$ cat src/rtl/wb_master_behavioral.sv
// Command-driven classic Wishbone initiator: one bus cycle per command, one-cycle response pulse.
// Optional bus-wait timeout abort is enabled by defining WB_MASTER_TIMEOUT_EN.
module wb_master_behavioral #(
    parameter int DW      = 32,
    parameter int AW      = 32,
    parameter int TIMEOUT = 255
) (
    input  logic            clk_i,
    input  logic            rst_i,
    input  logic            cmd_valid_i,
    output logic            cmd_ready_o,
    input  logic            cmd_we_i,
    input  logic [AW-1:0]   cmd_adr_i,
    input  logic [DW-1:0]   cmd_dat_i,
    input  logic [DW/8-1:0] cmd_sel_i,
    output logic            rsp_valid_o,
    output logic [DW-1:0]   rsp_dat_o,
    output logic            rsp_err_o,
    output logic [AW-1:0]   adr_o,
    output logic [DW-1:0]   dat_o,
    input  logic [DW-1:0]   dat_i,
    output logic [DW/8-1:0] sel_o,
    output logic            cyc_o,
    output logic            stb_o,
    output logic            we_o,
    input  logic            ack_i,
    output logic [9:0]      rd_cnt_o,
    output logic [9:0]      wr_cnt_o
);

    typedef enum logic [1:0] {IDLE, BUS, RESP} state_t;

    state_t state, state_nxt;
    logic   timeout_hit;

    if (!(DW == 32 || DW == 64 || DW == 128)) begin : g_bad_dw
        $error("wb_master_behavioral: DW must be 32, 64 or 128");
    end
    if (TIMEOUT < 1 || TIMEOUT > 65535) begin : g_bad_timeout
        $error("wb_master_behavioral: TIMEOUT must be in 1..65535");
    end

`ifdef WB_MASTER_TIMEOUT_EN
    logic [15:0] wait_cnt;

    // ack_i on the same edge wins over the timeout.
    assign timeout_hit = (state == BUS) && !ack_i && (wait_cnt == 16'(TIMEOUT));

    always_ff @(posedge clk_i) begin
        if (rst_i) begin
            wait_cnt  <= '0;
            rsp_err_o <= 1'b0;
        end else begin
            case (state)
                IDLE: wait_cnt <= '0;
                BUS: begin
                    if (timeout_hit)
                        rsp_err_o <= 1'b1;
                    else if (!ack_i)
                        wait_cnt <= wait_cnt + 16'd1;
                end
                default: rsp_err_o <= 1'b0;
            endcase
        end
    end
`else
    assign timeout_hit = 1'b0;
    assign rsp_err_o   = 1'b0;
`endif

    // NOTE: reset is synchronous here, so it lives inside the clocked branch, not the sensitivity list.
    always_ff @(posedge clk_i) begin
        if (rst_i)
            state <= IDLE;
        else
            state <= state_nxt;
    end

    // NOTE: every comb output gets a default first so no path can infer a latch.
    always_comb begin
        state_nxt = state;
        case (state)
            IDLE:    if (cmd_valid_i) state_nxt = BUS;
            BUS:     if (ack_i || timeout_hit) state_nxt = RESP;
            RESP:    state_nxt = IDLE;
            default: state_nxt = IDLE;
        endcase
    end

    always_comb begin
        cmd_ready_o = (state == IDLE);
    end

    // NOTE: registered outputs use non-blocking assignments so every reader sees pre-edge values.
    always_ff @(posedge clk_i) begin
        if (rst_i) begin
            cyc_o       <= 1'b0;
            stb_o       <= 1'b0;
            we_o        <= 1'b0;
            adr_o       <= '0;
            dat_o       <= '0;
            sel_o       <= '0;
            rsp_valid_o <= 1'b0;
            rsp_dat_o   <= '0;
            rd_cnt_o    <= '0;
            wr_cnt_o    <= '0;
        end else begin
            case (state)
                IDLE: begin
                    rsp_valid_o <= 1'b0;
                    if (cmd_valid_i) begin
                        we_o  <= cmd_we_i;
                        adr_o <= cmd_adr_i;
                        dat_o <= cmd_dat_i;
                        sel_o <= cmd_sel_i;
                        cyc_o <= 1'b1;
                        stb_o <= 1'b1;
                    end
                end
                BUS: begin
                    if (ack_i) begin
                        cyc_o       <= 1'b0;
                        stb_o       <= 1'b0;
                        rsp_valid_o <= 1'b1;
                        rsp_dat_o   <= we_o ? '0 : dat_i;
                        if (we_o)
                            wr_cnt_o <= wr_cnt_o + 10'd1;
                        else
                            rd_cnt_o <= rd_cnt_o + 10'd1;
                    end else if (timeout_hit) begin
                        cyc_o       <= 1'b0;
                        stb_o       <= 1'b0;
                        rsp_valid_o <= 1'b1;
                        rsp_dat_o   <= '0;
                    end
                end
                default: rsp_valid_o <= 1'b0;
            endcase
        end
    end

endmodule
$ cat config.mk
export PLATFORM = ihp-sg13g2
export DESIGN_NAME = wb_master_behavioral
export DESIGN_NICKNAME = d
export VERILOG_FILES = /design/src/rtl/wb_master_behavioral.sv
export SDC_FILE = /design/constraint.sdc
export NUM_CORES = 1
export LEC_CHECK = 0
export BUFFER_PORTS_ARGS = -buffer_cell sg13g2_buf_2
export CAP_MARGIN = 20
export CORE_MARGIN = 22
export CORE_UTILIZATION = 45
export CTS_CLUSTER_SIZE = 4
export DETAILED_ROUTE_END_ITERATION = 6
export PLACE_DENSITY = 0.78
export SYNTH_ARGS = -nofsm -noshare
export SYNTH_HDL_FRONTEND = slang
export SYNTH_SLANG_ARGS = --single-unit
$ cat constraint.sdc
create_clock -name clk_i -period 1.09 [get_ports clk_i]
set_input_delay 0.109 -clock clk_i [delete_from_list [all_inputs] [get_ports clk_i]]
set_output_delay 0.109 -clock clk_i [all_outputs]
set_load 0.01 [all_outputs]
# == Word level (Yosys, flattened, before mapping) ==
# Index checks and enable logic that the tools add are counted.
# classes
n_addsub,2
n_eq_ne,3
mux,9
n_bitwise,2
reduce_logical,9
# op_table
op,count
$mux W32,2
$add A10 B1 Y10 const B,2
$reduce_and A3 Y1,3
$reduce_and A2 Y1,3
$mux W2,2
$ne A2 B2 Y1 const B,2
$pmux W2 S2,1
$mux W1,3
$eq A2 B1 Y1 const B,1
$logic_not A2 Y1,1
$not A1 Y1,2
$pmux W1 S2,1
$reduce_bool A2 Y1,1
$reduce_or A2 Y1,1
# totals
ff_bits,125
output_inout_bits,126
elab_cells,35

# == Logic depth before layout (Yosys ltp) ==
# Gate-level depths: netlist of run 1.
# logic_depth
depth_word,3
ltp_mapped,7
ltp_nobuf,4

# == Worst setup path after synthesis of run 1 ==
# Ideal clock, no wire load.
# synth_timing
path_kind,reg-to-reg
startpoint,reg we_o
endpoint,reg rd_cnt_o[9]
setup_ns,0.122
t_arrival_ns,0.961
required_time_ns,0.968
slack_ns,0.007
stages_incl_launch_ff,8
n_path_buf,3
synth_period_minus_slack_ns,1.083
cell_sequence,dfrbpq_1 buf_8 nand3b_1 buf_4 or2_1 buf_4 nor4_2 mux2_1
# synth_via
elab_chain_cells,2
# synth_rtl
element,line_no,rtl
from (decl),25,"output logic we_o,"
from (signal assigned),112,we_o <= cmd_we_i;
$not A1 Y1 (no source line),-,
$reduce_and A3 Y1 (no source line),-,
to (signal assigned),129,rd_cnt_o <= rd_cnt_o + 10'd1;
to (decl),27,"output logic [9:0] rd_cnt_o,"
# Every way passes these cells.
# A chain may end at the register's enable or synchronous reset.

# == Final worst setup path of run 1 ==
# layout_timing
startpoint,reg state[1]
endpoint,reg wr_cnt_o[9]
# layout_via
elab_chain_cells,2
# layout_rtl
element,line_no,rtl
from (decl),33,"state_t state, state_nxt;"
from (signal assigned),76,state <= state_nxt;
$eq A2 B1 Y1,108,case (state)
$reduce_and A3 Y1 (no source line),-,
to (signal assigned),127,wr_cnt_o <= wr_cnt_o + 10'd1;
to (decl),28,output logic [9:0] wr_cnt_o
# Every way passes these cells.

==> results of run 1 <==
## logic make-up (layout without fill, tap and decap cells)
kind of cell | after synthesis | in the layout
buffers and inverters | 56 | 482
flip-flops | 125 | 125
other | 2 | 126
multiplexers | 1 | 1
AND/OR/NAND/NOR | 263 | 263
AO/OA/AOI/OAI | 113 | 113
XOR/XNOR | 14 | 14
## what timing repair did
| action | CTS | global route |
|---|---|---|
| hold buffers | 103 | 0 |
| resized for setup | 2 | 8 |
| endpoints found under the setup margin | 12 | 35 |
| setup buffers | 3 | 1 |
| pin swaps | 0 | 1 |
| endpoints found under the hold margin | 103 | 0 |
## worst max-delay path: cells and delay by family, from the launching register on
family                 cells  cell delay [ns]
AO/OA/AOI/OAI              1             0.08
buffers and inverters      2             0.21
AND/OR/NAND/NOR            3             0.45
flip-flops                 1             0.19
## final timing paths
| kind | from | endpoint | slack [ns] | cells past startpoint |
|---|---|---|---|---|
| worst max register to register | state[1]$_SDFFE_PP0P_ | wr_cnt_o[9]$_SDFFE_PP0P_ | 0.03 | 6 |
| worst min register to register | dat_o[12]$_SDFFE_PP0P_ | dat_o[12]$_SDFFE_PP0P_ | 0.29 | 2 |
| worst max-delay path | state[1]$_SDFFE_PP0P_ | wr_cnt_o[9]$_SDFFE_PP0P_ | 0.03 | 6 |
| worst min-delay path | rst_i | rsp_dat_o[24]$_SDFFE_PP0P_ | 0.12 | 3 |
## where the power goes
group          total (µW)  internal, µW  switching, µW
Sequential           6550          6470           74.0
Clock                6090          4350           1740
Combinational        1110           565            548
## final cells by class
| class | instances | area [µm²] | share of cell area [%] |
|---|---|---|---|
| clock buffers | 49 | 1504 | 9.093 |
| inverters | 9 | 48.99 | 0.2961 |
| clock inverters | 3 | 16.33 | 0.09872 |
| tie cells | 126 | 914.5 | 5.528 |
| flip-flops and latches | 125 | 6124 | 37.02 |
| repair buffers | 421 | 4580 | 27.68 |
| multi-input cells | 391 | 3355 | 20.28 |
## per-layer routing
layer	wire length, µm	GRT usage [%]
Metal2	16010	28.35
Metal3	13170	16.39
Metal4	1564	0.5861
Metal5	29	0
## registers in the layout (all words and copies together), names as in the netlist
signal,flops
wr_cnt_o,10
rd_cnt_o,10
rsp_valid_o,1
adr_o,32
sel_o,4
stb_o,1
we_o,1
dat_o,32
rsp_dat_o,32
state,2
## cell usage in the layout (no fill, tap or decap)
cell / instances
nor3_1: 5
buf_1: 59
dlygate4sd3_1: 103
nand4_1: 3
nor3_2: 1
mux2_1: 1
tiehi: 125
buf_8: 39
buf_4: 6
dfrbpq_1: 125
and2_2: 1
nor2_1: 21
o21ai_1: 5
nand3b_1: 2
nand3_1: 36
inv_1: 12
buf_16: 16
or2_1: 3
a21oi_1: 108
xnor2_1: 14
nor4_2: 2
tielo: 1
or3_1: 6
nor2_2: 1
nand2_1: 176
nor2b_1: 1
buf_2: 247
nor4_1: 5
## stage by stage
stage / worst slack (ns) / hold slack (ns) / instances / setup TNS, ns
final: 0.03213 / 0.1190 / 1124 / 0
after CTS: 0.02630 / 0.1083 / 1123 / 0
after detailed placement: -0.03140 / 0.2814 / 965 / -0.1766
after global routing: -0.01263 / 0.1128 / 1124 / -0.06340
after global placement: 0.04564 / 0.2783 / 964 / 0
after floorplan: 0.007384 / 0.2122 / 698 / 0
==> results by group, run 1 <==
Floorplanning
  – Die height: 192.9 µm
  – Tap cells: 0
  – Site Rows: 39
  – Ports: 231
  – Die X: 192.9 µm
  – CORE AREA: roughly 0.022 mm²
  – Full die area: 0.03720 mm²
  – Starting Density: 45.61%

Logic synthesis
  – Compound-Gate Fraction of Synth Area: between 10% and 20%
  – Post-synthesis xor/xnor area fraction: 2.038%
  – Top cells by area, synth: dfrbpq_1, nand2_1, a21oi_1, nand3_1, xnor2_1
  – Seq cells post-synth: 125
  – Ys flop type: dfrbpq_1
  – Yosys warns: 1
  – Mux cell area share after synthesis: 0.1820%
  – Dominant cell type by area after synthesis: dfrbpq_1
  – Seq/Total Area, Yosys: 61.41%
  – Yosys cell types: 25
  – Synth cell count leaders: nand2_1, dfrbpq_1, a21oi_1
  – Gate Count Post-Synth: around 570
  – Most numerous cell in the Yosys netlist: nand2_1
  – Simple-Gate Fraction of Synth Area: 20.98%
  – Share of the synthesized area in the top cell type: 61.41%
  – Main combinational cell family by area after synthesis: simple AND/OR/NAND/NOR gates
  – Netlist Area Pre-Place: 0.009972 mm²
  – Syn Area/Cell: 17.37 µm²

Detailed routing
  – DRT antenna net count: 0
  – Initial DRC count: 400
  – Vias: 5964
  – Routed WL: 30780 µm
  – DR pass1 iterations: 4
  – WL/cell: 27.38 µm
  – Number of vias per cell: 5.306
  – Drc violations: 0

Timing
  – Tmin final: 1.058 ns
  – Final Hold Vio Count: 0
  – Final setup viols: 0
  – Final worst path period share: 97.05%
  – Slew headroom: around nine tenths
  – Final Skew: about 0.014 ns
  – Max-fanout violation count: 1
  – Slew @ Worst Pin: around 0.21 ns
  – Pins over their slew limit: 0
  – F_max: 945.3 MHz

Worst setup path
  – Critical path type: reg2reg
  – Crit path max fanout: 8
  – Worst path cell trace: nand3b_1 > buf_4 > or3_1 > buf_4 > or3_1 > a21oi_1
  – CP max-delay cell: dfrbpq_1
  – Worst setup EP type: flop
  – Startpoint types: flop
  – Required @ worst endpoint: 1.32 ns
  – Delay of the slowest cell on the worst path: 0.19 ns
  – Critical Path AT: ~1.3 ns

Cells and area
  – Synth-to-layout area growth: 65.88%
  – Final net count: 1228
  – Final non-filler cell area: 0.01654 mm²
  – Layout fillers: ~860
  – Fin util: 75.65%
  – Share of cells above drive strength 1: between 20% and 30%
  – N_diodes: 0

Global route
  – Vias in the first global route: 6056
  – GRT overflow: 0
  – Overall Global Routing Usage: 10.96%
  – Largest net degree at the start of global routing: 17
  – Initial antenna violation count: 0
  – First-pass GRT wire length: 44870 µm

Pwr
  – Overall power: 13750 µW
  – Max VDD drop: 63670 µV
  – Leakage power: 0.4931 µW
  – PD cells: slightly above 800 mW/mm²

Clocking
  – CTS Buffer Depth: 3
  – Max H-tree Level: 5
  – Clock sinks: 125
  – Worst-Skew Late Latency: 0.36 ns
  – CTS root buffer: buf_8
  – Clock Pin Slew Worst Setup and Hold Paths: 0.02 ns
  – CTS tree: done
  – Num CTS Buffers: 49

Hold path
  – Hold WC Path Type: in2reg

Placed design
  – Placed Area: 0.01327 mm²
  – Hpwl dp: 20570 µm
  – Gpl congestion: 0.6047
  – Port bufs: around 230

Flow run
  – Max-Cap Viols: 0

Status
  – Failing checks: max-fanout violations
  – Status: finished, violations left
No activity file was read; power rests on OpenSTA's default activity.
==> run 2, diff against run 1 <==
Settings changed: CORE_UTILIZATION 45 to 30, PLACE_DENSITY 0.78 to unset.
==> run 2 against run 1 <==
Net effect: the flow still finishes with violations (max-fanout violations); clock skew is 0.011 ns lower; core utilization fell by 26 points; cell area barely moved; register-to-register slack about the same; combinational power hardly changed; wire length down 7.5%; total power decreased by 0.31%; first-iteration DRC count decreased by 37%; largest power group unchanged; sequential share of layout area is essentially flat; final cell count fell by 0.53%; setup slack gained 0.0032 ns; clock power about the same; critical path type unchanged.
==> results by group, run 2 (synthesis gave the netlist of run 1 again) <==
Timing
  – Final worst path period share: between 90% and 100%
  – Tmin final: 1.055 ns
  – Slew headroom: between 90% and 100%
  – Final Hold Vio Count: 0
  – F_max: 948.2 MHz
  – Final Skew: 0.003489 ns
  – Pins over their slew limit: 0
  – Final setup viols: 0
  – Hold Slack: 0.03450 ns
  – Slew @ Worst Pin: 0.2393 ns
  – Max-fanout violation count: 1

Detailed routing
  – Metal2 wire length: 14750 µm
  – Vias: 5562
  – Routed WL: between 20000 and 30000 µm
  – DRT antenna net count: 0
  – Number of vias per cell: 4.975
  – Routed wl Metal4: 622 µm
  – Initial DRC count: 254
  – WL/cell: approximately 25 µm
  – DR pass1 iterations: 4
  – DR WL Metal3: 13100 µm
  – Drc violations: 0

Worst setup path
  – Worst setup EP type: flop
  – Required @ worst endpoint: 1.32 ns
  – Crit path max fanout: 8
  – Worst reg2reg setup slack: 0.04 ns
  – Startpoint types: flop
  – R2R depth: 6
  – RR Endpoint: wr_cnt_o[8]$_SDFFE_PP0P_
  – Critical Path AT: about 1.3 ns
  – Critical path type: reg2reg
  – Critical R2R Launch: state[1]$_SDFFE_PP0P_

Clocking
  – Clock sinks: 125
  – Max H-tree Level: 5
  – CTS root buffer: buf_8
  – Worst-Skew Late Latency: 0.36 ns
  – Num CTS Buffers: 49
  – CTS tree: done
  – Clock Pin Slew Worst Setup and Hold Paths: 0.03 ns
  – CTS Buffer Depth: 3

Placed design
  – Port bufs: 229
  – Placed Cells incl. Taps: 960
  – Hpwl dp: 20650 µm
  – Gpl congestion: a little over 0.6

Hold path
  – Hold Path End: rsp_valid_o$_SDFFE_PP0P_
  – Min-delay src: ack_i
  – Hold path depth: 4
  – Hold WC Path Type: in2reg

Pwr
  – PD cells: 828.2 mW/mm²
  – Max VDD drop: 17670 µV
  – Leakage power: 1.169 µW

Cells and area
  – Most frequent cells in the layout: buf_2, nand2_1, tiehi
  – Share of cells above drive strength 1: 28.53%
  – Finished Layout Cells: roughly 1100
  – N_diodes: 0
  – Final net count: 1222
  – Largest regs: adr_o: 32 flops, dat_o: 32 flops, rsp_dat_o: 32 flops
  – Synth-to-layout area growth: 65.99%
  – Commonest non-fill, non-tap cell in the layout: buf_2

Global route
  – Vias in the first global route: 5834
  – First-pass GRT wire length: 42720 µm
  – Largest net degree at the start of global routing: 17
  – Overall Global Routing Usage: 7.444%
  – Initial antenna violation count: 0
  – GRT overflow: 0

Floorplanning
  – Site Rows: 48
  – Full die area: 0.05122 mm²
  – CORE AREA: 0.03301 mm²
  – Starting Density: 30.21%
  – Tap cells: 0
  – Ports: approximately 230
  – Die height: 226.3 µm
  – Die X: ~230 µm

Status
  – Failing checks: max-fanout violations
  – Status: finished, violations left

Flow run
  – Max-Cap Viols: 0
[run 2: cell count changes in the layout (fill, tap and decap cells not counted), moves of 2 or more]
cell,previous run,this run
dfrbpq_2,0,2
dfrbpq_1,125,123
nor4_2,2,5
nor4_1,5,2
buf_1,59,52
buf_4,6,8
[run 2: critical path: stages (launching register included)]
cell and delay, ns:
dfrbpq_2 0.19, nand3b_1 0.14, buf_4 0.12, or3_1 0.16
buf_8 0.10, or3_1 0.14, a21oi_1 0.09
[run 2: how the worst max path moves through the flow]
| stage | startpoint | endpoint | slack (ns) | depth (start not counted) |
|---|---|---|---|---|
| 4_1_cts | state[1]$_SDFFE_PP0P_ | wr_cnt_o[8]$_SDFFE_PP0P_ | 0.04 | 6 |
| 6_report | state[1]$_SDFFE_PP0P_ | wr_cnt_o[8]$_SDFFE_PP0P_ | 0.04 | 6 |
| 2_1_floorplan | we_o$_SDFFE_PP0P_ | rd_cnt_o[9]$_SDFFE_PP0P_ | 0.007 | 7 |
| 5_1_grt | we_o$_SDFFE_PP0P_ | rd_cnt_o[8]$_SDFFE_PP0P_ | -0.02 | 5 |
| 3_3_place_gp | state[1]$_SDFFE_PP0P_ | rd_cnt_o[8]$_SDFFE_PP0P_ | -0.0004 | 5 |
| 3_5_place_dp | state[1]$_SDFFE_PP0P_ | rd_cnt_o[4]$_SDFFE_PP0P_ | -0.02 | 5 |
[run 2: area by class of cell]
type / instances / area [µm²]
multi-input cells: 391 / 3386
clock buffers: 49 / 1504
fillers: 1833 / 16450
repair buffers: 415 / 4556
tie cells: 126 / 914.5
clock inverters: 3 / 16.33
flip-flops and latches: 125 / 6127
inverters: 9 / 48.99
[run 2: stage by stage]
step                      cell area [µm²]  utilization (%)  setup WS, ns  setup TNS (ns)  total power (µW)
after detailed placement            13270            40.19      -0.01547        -0.07777              7417
after CTS                           16480            49.92       0.03754               0             13800
final                               16550            50.15       0.03535               0             13710
after floorplan                     10870                -      0.007384               0              6956
after global placement              13270            40.19    -0.0004100      -0.0004100              7410
after global routing                16550            50.15      -0.01974        -0.03559             14200
[run 2: where the power goes]
| part | internal [µW] | switching (µW) |
|---|---|---|
| sequential | 6470 | 71.6 |
| clock | 4350 | 1730 |
| combinational | 564 | 519 |
[run 2: timing repair]
action	CTS	global route
gates cloned	0	0
gates resized for setup	1	9
hold buffers	102	0
pin swaps	0	3
endpoints found under the hold margin	102	0
endpoints found under the setup margin	18	21
setup buffers	2	2
[run 2: routing by layer]
metal / track usage (%) / up-vias / part of all wire [%]
Metal5: 0 / - / 0
Metal1: - / 2967 / -
Metal3: 12.12 / 99 / 46
Metal4: 0.1901 / 0 / 2.2
Metal2: 18.12 / 2496 / 52
